`src/rtl/fsm_seq_pkg.sv`:
```
`default_nettype none
// +------------------------------------------------------------------+
// | Module   : fsm_seq_pkg                                           |
// | Brief    : Shared top-state encodings for the step sequencer.    |
// | Revision : 1.0 - initial release                                 |
// +------------------------------------------------------------------+
package fsm_seq_pkg;

  localparam int TOP_W = 2;

  // Top-level FSM encodings; 2'd3 is unused and recovered to IDLE.
  localparam logic [TOP_W-1:0] ST_IDLE = 2'd0;
  localparam logic [TOP_W-1:0] ST_RUN  = 2'd1;
  localparam logic [TOP_W-1:0] ST_DONE = 2'd2;

endpackage : fsm_seq_pkg
`default_nettype wire

```
`src/rtl/seq_dwell_counter.sv`:
```
`default_nettype none
// +------------------------------------------------------------------+
// | Module   : seq_dwell_counter                                     |
// | Brief    : Per-step dwell counter. 'load' latches the dwell      |
// |            (0 treated as 1) and zeroes the count, 'clr' zeroes   |
// |            the count, 'en' advances it. 'expire' flags the last  |
// |            cycle of a step; the count then restarts at 0.        |
// | Revision : 1.0 - initial release                                 |
// +------------------------------------------------------------------+
module seq_dwell_counter
  import fsm_seq_pkg::*;
#(
  parameter int CNT_W = 8
) (
  input  logic             clk,
  input  logic             rst,
  input  logic             clr,
  input  logic             load,
  input  logic [CNT_W-1:0] dwell,
  input  logic             en,
  output logic             expire
);

  // lim holds effective dwell minus one, so the count never wraps.
  logic [CNT_W-1:0] cnt_q, cnt_d;
  logic [CNT_W-1:0] lim_q, lim_d;

  assign expire = en && (cnt_q == lim_q);

  // Next count/limit: load beats clear, clear beats counting.
  always_comb begin
    cnt_d = cnt_q;
    lim_d = lim_q;
    if (load) begin
      lim_d = (dwell == '0) ? '0 : dwell - 1'b1;
      cnt_d = '0;
    end else if (clr) begin
      cnt_d = '0;
    end else if (en) begin
      cnt_d = expire ? '0 : cnt_q + 1'b1;
    end
  end

  // Counter state registers.
  always_ff @(posedge clk) begin
    if (rst) begin
      cnt_q <= '0;
      lim_q <= '0;
    end else begin
      cnt_q <= cnt_d;
      lim_q <= lim_d;
    end
  end

endmodule : seq_dwell_counter
`default_nettype wire

```
`src/rtl/fsm_step_sequencer.sv`:
```
`default_nettype none
// +------------------------------------------------------------------+
// | Module   : fsm_step_sequencer                                    |
// | Brief    : Walks step indices 0..NUM_STATES-1, holding each for  |
// |            a latched dwell. Start/done handshake, abort, and     |
// |            recovery of illegal index/state encodings.            |
// |            Optional macro SEQ_LOOP_EN adds loop_i: a final-step  |
// |            expiry with loop_i=1 wraps to step 0 instead of DONE. |
// | Revision : 1.0 - initial release                                 |
// +------------------------------------------------------------------+
module fsm_step_sequencer
  import fsm_seq_pkg::*;
#(
  parameter  int NUM_STATES = 4,
  parameter  int CNT_W      = 8,
  localparam int IDX_W      = $clog2(NUM_STATES)
) (
  input  logic                  clk,
  input  logic                  rst,
  input  logic                  start_i,
  input  logic                  abort_i,
`ifdef SEQ_LOOP_EN
  input  logic                  loop_i,
`endif
  input  logic [CNT_W-1:0]      dwell_i,
  output logic                  busy_o,
  output logic [IDX_W-1:0]      state_o,
  output logic [NUM_STATES-1:0] state_onehot_o,
  output logic                  step_o,
  output logic                  done_o,
  output logic                  err_o
);

  localparam logic [IDX_W-1:0] C_IDX_LAST = IDX_W'(NUM_STATES - 1);

  logic [TOP_W-1:0]      state_q, state_d;
  logic [IDX_W-1:0]      idx_q, idx_d;
  logic                  busy_q, busy_d;
  logic [NUM_STATES-1:0] onehot_q, onehot_d;
  logic                  step_q, step_d;
  logic                  done_q, done_d;
  logic                  err_q, err_d;

  logic [NUM_STATES-1:0] idx_dec;
  logic                  idx_legal;
  logic                  loop_en;
  logic                  cnt_clr, cnt_load, cnt_en, cnt_expire;

  // An index is legal only if it decodes to one of the real steps.
  for (genvar i = 0; i < NUM_STATES; i++) begin : g_idx_dec
    assign idx_dec[i] = (idx_q == IDX_W'(i));
  end
  assign idx_legal = |idx_dec;

`ifdef SEQ_LOOP_EN
  assign loop_en = loop_i;
`else
  assign loop_en = 1'b0;
`endif

  assign cnt_en = (state_q == ST_RUN);

  seq_dwell_counter #(
    .CNT_W (CNT_W)
  ) u_dwell_cnt (
    .clk    (clk),
    .rst    (rst),
    .clr    (cnt_clr),
    .load   (cnt_load),
    .dwell  (dwell_i),
    .en     (cnt_en),
    .expire (cnt_expire)
  );

  // Next FSM state, step index, counter control and pulse outputs.
  always_comb begin
    state_d  = state_q;
    idx_d    = idx_q;
    step_d   = 1'b0;
    done_d   = 1'b0;
    err_d    = 1'b0;
    cnt_clr  = 1'b0;
    cnt_load = 1'b0;
    case (state_q)
      ST_IDLE: begin
        idx_d   = '0;
        cnt_clr = 1'b1;
        if (start_i && !abort_i) begin
          state_d  = ST_RUN;
          cnt_load = 1'b1;
        end
      end
      ST_RUN: begin
        if (abort_i) begin
          state_d = ST_IDLE;
          idx_d   = '0;
          cnt_clr = 1'b1;
        end else if (!idx_legal) begin
          idx_d   = '0;
          cnt_clr = 1'b1;
          err_d   = 1'b1;
        end else if (cnt_expire) begin
          if (idx_q != C_IDX_LAST) begin
            idx_d  = idx_q + IDX_W'(1);
            step_d = 1'b1;
          end else if (loop_en) begin
            idx_d  = '0;
            step_d = 1'b1;
            done_d = 1'b1;
          end else begin
            state_d = ST_DONE;
            idx_d   = '0;
            done_d  = 1'b1;
          end
        end
      end
      ST_DONE: begin
        state_d = ST_IDLE;
        idx_d   = '0;
        cnt_clr = 1'b1;
      end
      default: begin
        state_d = ST_IDLE;
        idx_d   = '0;
        cnt_clr = 1'b1;
        err_d   = 1'b1;
      end
    endcase
  end

  // Busy and one-hot outputs follow the next state so they register cleanly.
  always_comb begin
    busy_d   = (state_d == ST_RUN);
    onehot_d = '0;
    for (int i = 0; i < NUM_STATES; i++) begin
      if (busy_d && (idx_d == IDX_W'(i))) begin
        onehot_d[i] = 1'b1;
      end
    end
  end

  // State, index and output registers.
  always_ff @(posedge clk) begin
    if (rst) begin
      state_q  <= ST_IDLE;
      idx_q    <= '0;
      busy_q   <= 1'b0;
      onehot_q <= '0;
      step_q   <= 1'b0;
      done_q   <= 1'b0;
      err_q    <= 1'b0;
    end else begin
      state_q  <= state_d;
      idx_q    <= idx_d;
      busy_q   <= busy_d;
      onehot_q <= onehot_d;
      step_q   <= step_d;
      done_q   <= done_d;
      err_q    <= err_d;
    end
  end

  assign busy_o         = busy_q;
  assign state_o        = idx_q;
  assign state_onehot_o = onehot_q;
  assign step_o         = step_q;
  assign done_o         = done_q;
  assign err_o          = err_q;

endmodule : fsm_step_sequencer
`default_nettype wire
```
`config.mk`:
```
export PLATFORM = ihp-sg13g2
export DESIGN_NAME = fsm_step_sequencer
export DESIGN_NICKNAME = d
export VERILOG_FILES = /design/src/rtl/fsm_seq_pkg.sv /design/src/rtl/seq_dwell_counter.sv /design/src/rtl/fsm_step_sequencer.sv
export SDC_FILE = /design/constraint.sdc
export NUM_CORES = 1
export LEC_CHECK = 0
export BUFFER_PORTS_ARGS = -buffer_cell sg13g2_buf_1
export CORE_MARGIN = 20
export CORE_UTILIZATION = 49
export CTS_CLUSTER_SIZE = 6
export DETAILED_ROUTE_END_ITERATION = 10
export PLACE_DENSITY = 0.74
export SETUP_SLACK_MARGIN = 0.3
export SLEW_MARGIN = 5
export SYNTH_ARGS = -nofsm -noshare
export SYNTH_HDL_FRONTEND = slang
export SYNTH_SLANG_ARGS = --single-unit
```
`constraint.sdc`:
```
create_clock -name clk -period 1.2 [get_ports clk]
set_clock_uncertainty 0.1 [all_clocks]
set_input_delay 0 -clock clk [delete_from_list [all_inputs] [get_ports clk]]
set_output_delay 0 -clock clk [all_outputs]
set_load 0.05 [all_outputs]
```
# Word level (Yosys, flattened, before mapping)
# Cells that the tools add are included.
dict set report word_totals {
  out_inout_bits 10
  register_bits 28
  elab_cells 67
}
dict set report classes {
  mux 26
  reduce_logical 15
  n_eq_ne 11
  add_sub_neg 3
  bitwise_logic 3
}
# op count
set op_table {}
lappend op_table {{2-bit 2-to-1 mux} 10}
lappend op_table {{8-bit 2-to-1 mux} 2}
lappend op_table {{1-bit 2-to-1 mux} 12}
lappend op_table {{2-bit equality test, second input constant} 5}
lappend op_table {{8-bit by 1-bit adder with 8-bit output, second input constant} 1}
lappend op_table {{2-bit by 1-bit equality test with 1-bit output, second input constant} 4}
lappend op_table {{8-bit equality test} 1}
lappend op_table {{8-bit zero test} 1}
lappend op_table {{8-bit by 1-bit subtractor with 8-bit output, second input constant} 1}
lappend op_table {{1-bit logical AND} 6}
lappend op_table {{2-bit zero test} 3}
lappend op_table {{5-bit OR reduction} 1}
lappend op_table {{2-bit one-hot mux with 2 select lines} 1}
lappend op_table {{4-bit OR reduction} 1}
lappend op_table {{1-bit inverter} 3}
lappend op_table {{3-bit OR reduction} 1}
lappend op_table {{2-bit by 1-bit adder with 2-bit output, second input constant} 1}
lappend op_table {{2-bit != test, second input constant} 1}
lappend op_table {{1-bit one-hot mux with 2 select lines} 1}
lappend op_table {{2-bit OR reduction} 1}
lappend op_table {{1-bit zero test} 1}

# Longest topological paths before layout
dict set report depth {
  depth_word 9
  ltp_mapped 6
  ltp_nobuf 4
}

# Cells and area by module
# A second synthesis with hierarchy kept.
dict set report unflattened {
  cells_unflattened 140
  hier_area_um2 2494.6
}
# module seq_area_each_um2 area_per_inst_um2 cells_each instances
set by_module_without_submodules {}
lappend by_module_without_submodules {seq_dwell_counter 783.8 1658.2 97 1}
lappend by_module_without_submodules {fsm_step_sequencer 538.9 836.4 43 1}

# Least setup slack after synthesis
# OpenSTA, ideal clock, no wires.
dict set report synth_path {
  path_kind {flip-flop to flip-flop}
  from {reg busy_o (netlist name)}
  to {reg onehot_q[1], in the netlist state_onehot_o[1]}
  setup_slack_ps -25
  period_less_slack_ps 1225
  t_arrival_ps 1002
  path_stages_with_launch 5
  path_buffers 1
  setup_ps 123
  path_cell_list {dfrbpq_1 nor2b_1 and4_1 buf_8 mux2_2}
}
# item line
set synth_rtl {}
lappend synth_rtl {{end signal, assigned} fsm_step_sequencer.sv:156} ;# onehot_q <= onehot_d;
lappend synth_rtl {{end, declared} fsm_step_sequencer.sv:39} ;# logic [NUM_STATES-1:0] onehot_q, onehot_d;

# Worst setup path after layout
dict set report layout_path {
  from {reg u_dwell_cnt.lim_q[6]}
  to {reg idx_q[0], in the netlist state_o[0]}
}
dict set report layout_via {
  elab_chain_cells 6
}
# item line
set layout_lines {}
lappend layout_lines {{start, declared} seq_dwell_counter.sv:26} ;# logic [CNT_W-1:0] lim_q, lim_d;
lappend layout_lines {{start signal, assigned} seq_dwell_counter.sv:51} ;# lim_q <= lim_d;
lappend layout_lines {{8-bit equality test} seq_dwell_counter.sv:28} ;# assign expire = en && (cnt_q == lim_q);
lappend layout_lines {{1-bit logical AND} seq_dwell_counter.sv:28}
lappend layout_lines {{2-bit 2-to-1 mux} fsm_step_sequencer.sv:102} ;# end else if (cnt_expire) begin
lappend layout_lines {{2-bit 2-to-1 mux} fsm_step_sequencer.sv:98} ;# end else if (!idx_legal) begin
lappend layout_lines {{2-bit 2-to-1 mux} fsm_step_sequencer.sv:94} ;# if (abort_i) begin
lappend layout_lines {{2-bit 2-to-1 mux} fsm_step_sequencer.sv:84} ;# case (state_q)
lappend layout_lines {{end signal, assigned} fsm_step_sequencer.sv:154} ;# idx_q <= idx_d;
lappend layout_lines {{end, declared} fsm_step_sequencer.sv:37} ;# logic [IDX_W-1:0] idx_q, idx_d;
# Every way passes these cells.
# A chain may end at the register's enable or synchronous reset.

==> run_results.csv <==
group,metric,value,unit
status,outcome,"complete, but fails checks",
status,failing_checks,"negative hold slack, negative setup slack",
cts,clkSinkCount,27,
timing,max_slew_vio_count,0,
floorplanning,chipWidth,113.0,um
timing,finalWorstPathRequiredPeriod,1.211,ns
global_route,grt_pass1_wl,7848,um
synth,synth-xor-area-share,10.57,%
timing,final.hold.worst_slack,-0.04936,ns
route,vias_per_cell,5.322,
place,postPlaceCellArea,3010,um^2
run,number_of_max_cap_violations,0,
timing,timing_worst_slew_pin_value,0.2950,ns
floorplanning,tapcell.inserted,0,
power_and_ir_drop,pwr_density_cell,504.0,nW/um^2
global_route,pin_count_of_the_biggest_net_entering_global_routing,9,
cts,tritoncts,"done",
floorplanning,floorplan.initialDensity,52.91,%
place,placement.setup.worst_slack,0.01228,ns
power_and_ir_drop,net_load_switching_power,0.2789,mW
synth,postSynthAreaPerCell,17.39,um^2
timing,final.setup.tns,-0.01080,ns
route,metal3WireLength,1804,um
cells_and_area,post_layout_nonfiller_instances,242,
place,dp_cells,205,
power_and_ir_drop,maximum_ir_drop_on_the_vdd_rail,4.791,mV
setup_path,cp-endpoint,"state_o[0]",
synth,netlist.area_leader.share,50.70,%
synth,yosys.area_share.simple,27.12,%
timing,maximum_achievable_frequency,825.9,MHz
timing,setup-violations-final,1,
timing,timing.slew.headroom,88.23,%
route,detail_route.iter0.violations,55,
cells_and_area,areaGrowthSynthToFinish,34.56,%
synth,synth-compound-area-share,5.076,%
timing,final_report_hold_violation_count,3,
route,detailroute.via_count,1288,
synth,synth-seq-cells,27,
synth,synth_comb_area_leader,"simple AND/OR/NAND/NOR gates",
hold_path,timing.hold.worst_path_depth,3,
cts,root_driver,"sg13g2_buf_4",
hold_path,min-delay-path-class,"input pin to register",
floorplanning,height_of_the_chip,113.0,um
route,postRouteWirelength,4936,um
cts,cts-htree-levels,2,
route,wl_metal2,2983,um
setup_path,setup.worst_path.end_class,"register",
global_route,grt_overflow,0,
synth,synth.yosys.seq_area_share,50.70,%
place,gp_routability_congestion,0.5126,
cells_and_area,antenna_cells,0,
setup_path,timing.rr.start,"u_dwell_cnt.lim_q[6]",
setup_path,timing_worst_setup_path_type,"register to register",
synth,cell_area_after_synthesis,2609,um^2
global_route,first_global_vias,1246,
cells_and_area,fin_area,3511,um^2
synth,yosys_warnings,1,
synth,most_used_flip_flop_cell_after_synthesis,"sg13g2_dfrbpq_1",
setup_path,reg2reg_to,"state_o[0]",
power_and_ir_drop,power.share.combinational,9.8,%
timing,finalWorstSetupSlack,-0.01080,ns
synth,netlist_top_cells_area,"sg13g2_dfrbpq_1, sg13g2_nor3_1, sg13g2_xnor2_1",
setup_path,startpoint,"u_dwell_cnt.lim_q[6]",
cts,clock_latency_late_sink,0.20,ns
synth,post_synth_mux_area_share,2.295,%
power_and_ir_drop,clkPwrFrac,19.8,%
cts,cts_buffer_depth,2,
setup_path,timing.critical_path.arrival,1.19,ns
power_and_ir_drop,report.power.total,1.770,mW
floorplanning,fp.coreArea,4932,um^2
setup_path,critPathRequiredTime,1.18,ns
setup_path,rrSetupSlack,-0.01,ns
cells_and_area,fraction_of_final_layout_cells_sized_beyond_drive_strength_1,15.29,%
setup_path,timing.critical_path.cells,"xor2_1 > nor4_2 > and4_2 > buf_2 > mux2_2",
place,place.port_buffers,21,
route,drtPass1Iterations,4,
synth,synth.lib_cells_used.distinct,27,
floorplanning,design.die.area,12760,um^2
route,drt_drc_violations_left,0,
place,dp.final_hpwl,3630,um
setup_path,critical_path.max_stage_delay,0.23,ns
global_route,antenna_found_initial,0,
cells_and_area,final.fill_count,229,
floorplanning,num_rows,18,
timing,number_of_max_fanout_violations_in_the_final_report,0,
power_and_ir_drop,cellLeakagePower,109.4,nW
setup_path,worst-path-max-fanout,3,
route,wl_per_cell,20.40,um
cells_and_area,fin_nets,254,
route,drt.antenna.violating_nets,0,
power_and_ir_drop,power_switching_share,15.76,%
route,routed-wl-metal4,148,um
setup_path,reg2regPathDepth,5,
power_and_ir_drop,power_report.internal_total,1.491,mW
setup_path,timing.critical_path.from_type,"register",
power_and_ir_drop,share_seq_of_total_power,70.4,%
synth,synth_largest_area_cell,"sg13g2_dfrbpq_1",
cts,number_of_buffers_created_by_cts,5,
cts,cts.reportedPaths.clkPinSlew,0.05,ns
timing,rsz0062_at_grt,"true",
cts,hold_buffers,11,
timing,final_worst_path_cycle_share,100.9,%
global_route,grt_util_all_layers,5.657,%
synth,synth_cells,150,
floorplanning,ios,22,
setup_path,highest_delay_cell_along_the_critical_path,"sg13g2_and4_2",
per-stage QoR:
step	hold slack (ns)	utilization, %
after global placement	0.07216	61.04
after CTS	-0.04395	68.76
final	-0.04936	71.19
after global routing	-0.03802	71.19
after floorplan	0.01388	-
after detailed placement	0.07696	61.04
cell usage in the layout, fill, tap and decap left out, types with 2 or more instances in the layout:
master	count
sg13g2_buf_4	7
sg13g2_xnor2_1	10
sg13g2_dlygate4sd3_1	11
sg13g2_tiehi	27
sg13g2_nand2_1	13
sg13g2_nor2_2	3
sg13g2_nand4_1	3
sg13g2_mux2_2	3
sg13g2_nor3_2	3
sg13g2_dfrbpq_2	7
sg13g2_nor3_1	16
sg13g2_nor2b_1	2
sg13g2_and3_1	3
sg13g2_nor4_2	2
sg13g2_buf_2	4
sg13g2_xor2_1	9
sg13g2_nand2_2	2
sg13g2_buf_1	45
sg13g2_dfrbpq_1	20
sg13g2_nor2_1	8
sg13g2_nand3b_1	2
sg13g2_o21ai_1	8
sg13g2_nand3_1	6
sg13g2_inv_1	7
sg13g2_a21oi_1	5
sg13g2_nand2b_1	3
sg13g2_and4_1	3
sg13g2_buf_8	3
area by class of cell:
type	count	area, um^2	area share (%)
clock buffer	6	79.83	2.274
tie	27	196.0	5.581
clock inverter	1	5.443	0.1550
sequential	27	1335	38.04
multi-input combinational	111	1227	34.94
inverter	6	32.66	0.9302
timing repair buffer	64	635.0	18.09
synth_stat cells (all sizes together) (2+ instances only):
cell,count
nand3,6
buf,5
nand2b,3
nor3,19
nor4,3
dfrbpq,27
nand4,3
xnor2,10
and4,4
nand3b,2
xor2,9
inv,6
o21ai,8
mux2,3
nor2b,3
nand2,15
nor2,11
and2,2
a21oi,5
and3,3
kinds of logic (layout without fill, tap and decap cells):
logic type | Yosys count | count (layout)
AO/OA/AOI/OAI | 14 | 14
flip-flops | 27 | 27
XOR/XNOR | 19 | 19
multiplexers | 3 | 3
buffers and inverters | 11 | 77
other | 1 | 27
AND/OR/NAND/NOR | 75 | 75
worst min path at each step:
stage                                end       start  slack (ns)
floorplan           u_dwell_cnt.lim_q[7]  dwell_i[7]        0.01
global placement                   err_o         rst        0.07
detailed placement                 err_o         rst        0.08
CTS                               step_o         rst       -0.04
global route                      step_o         rst       -0.04
finish                            step_o         rst       -0.05
metal layers:
| layer | track usage [%] | vias to the layer above | part of all wire (%) |
|---|---|---|---|
| Metal5 | 0 | - | 0 |
| Metal4 | 0.2301 | 0 | 3.0 |
| Metal3 | 7.270 | 31 | 37 |
| Metal2 | 16.37 | 558 | 60 |
| Metal1 | - | 699 | - |
state kept, by name, summed over array words and instances, names as in the netlist, 2 cells and up:
signal,flops
state_o,2
u_dwell_cnt.cnt_q,8
state_onehot_o,4
u_dwell_cnt.lim_q,8
power by group through the flow:
stage | clock [mW] | combinational [mW] | sequential [mW]
detailed placement | 0 | 0.114 | 1.26
finish | 0.350 | 0.174 | 1.25
floorplan | 0 | 0.0762 | 1.27
global route | 0.387 | 0.191 | 1.24
global placement | 0 | 0.110 | 1.26
CTS | 0.359 | 0.149 | 1.25
what timing repair did:
item,CTS,global route
resized for setup,10,11
setup buffers,10,9
endpoints found under the setup margin,26,26
hold endpoints to repair,11,3
pin swaps,10,7
worst max-delay path: cells and delay by family (launching register included):
family	cells	cell delay (ns)
xor+xnor	1	0.12
buf+inv	1	0.10
flops	1	0.20
mux	1	0.17
simple gates	2	0.41
Note: power is estimated with default switching activity, not from simulation.
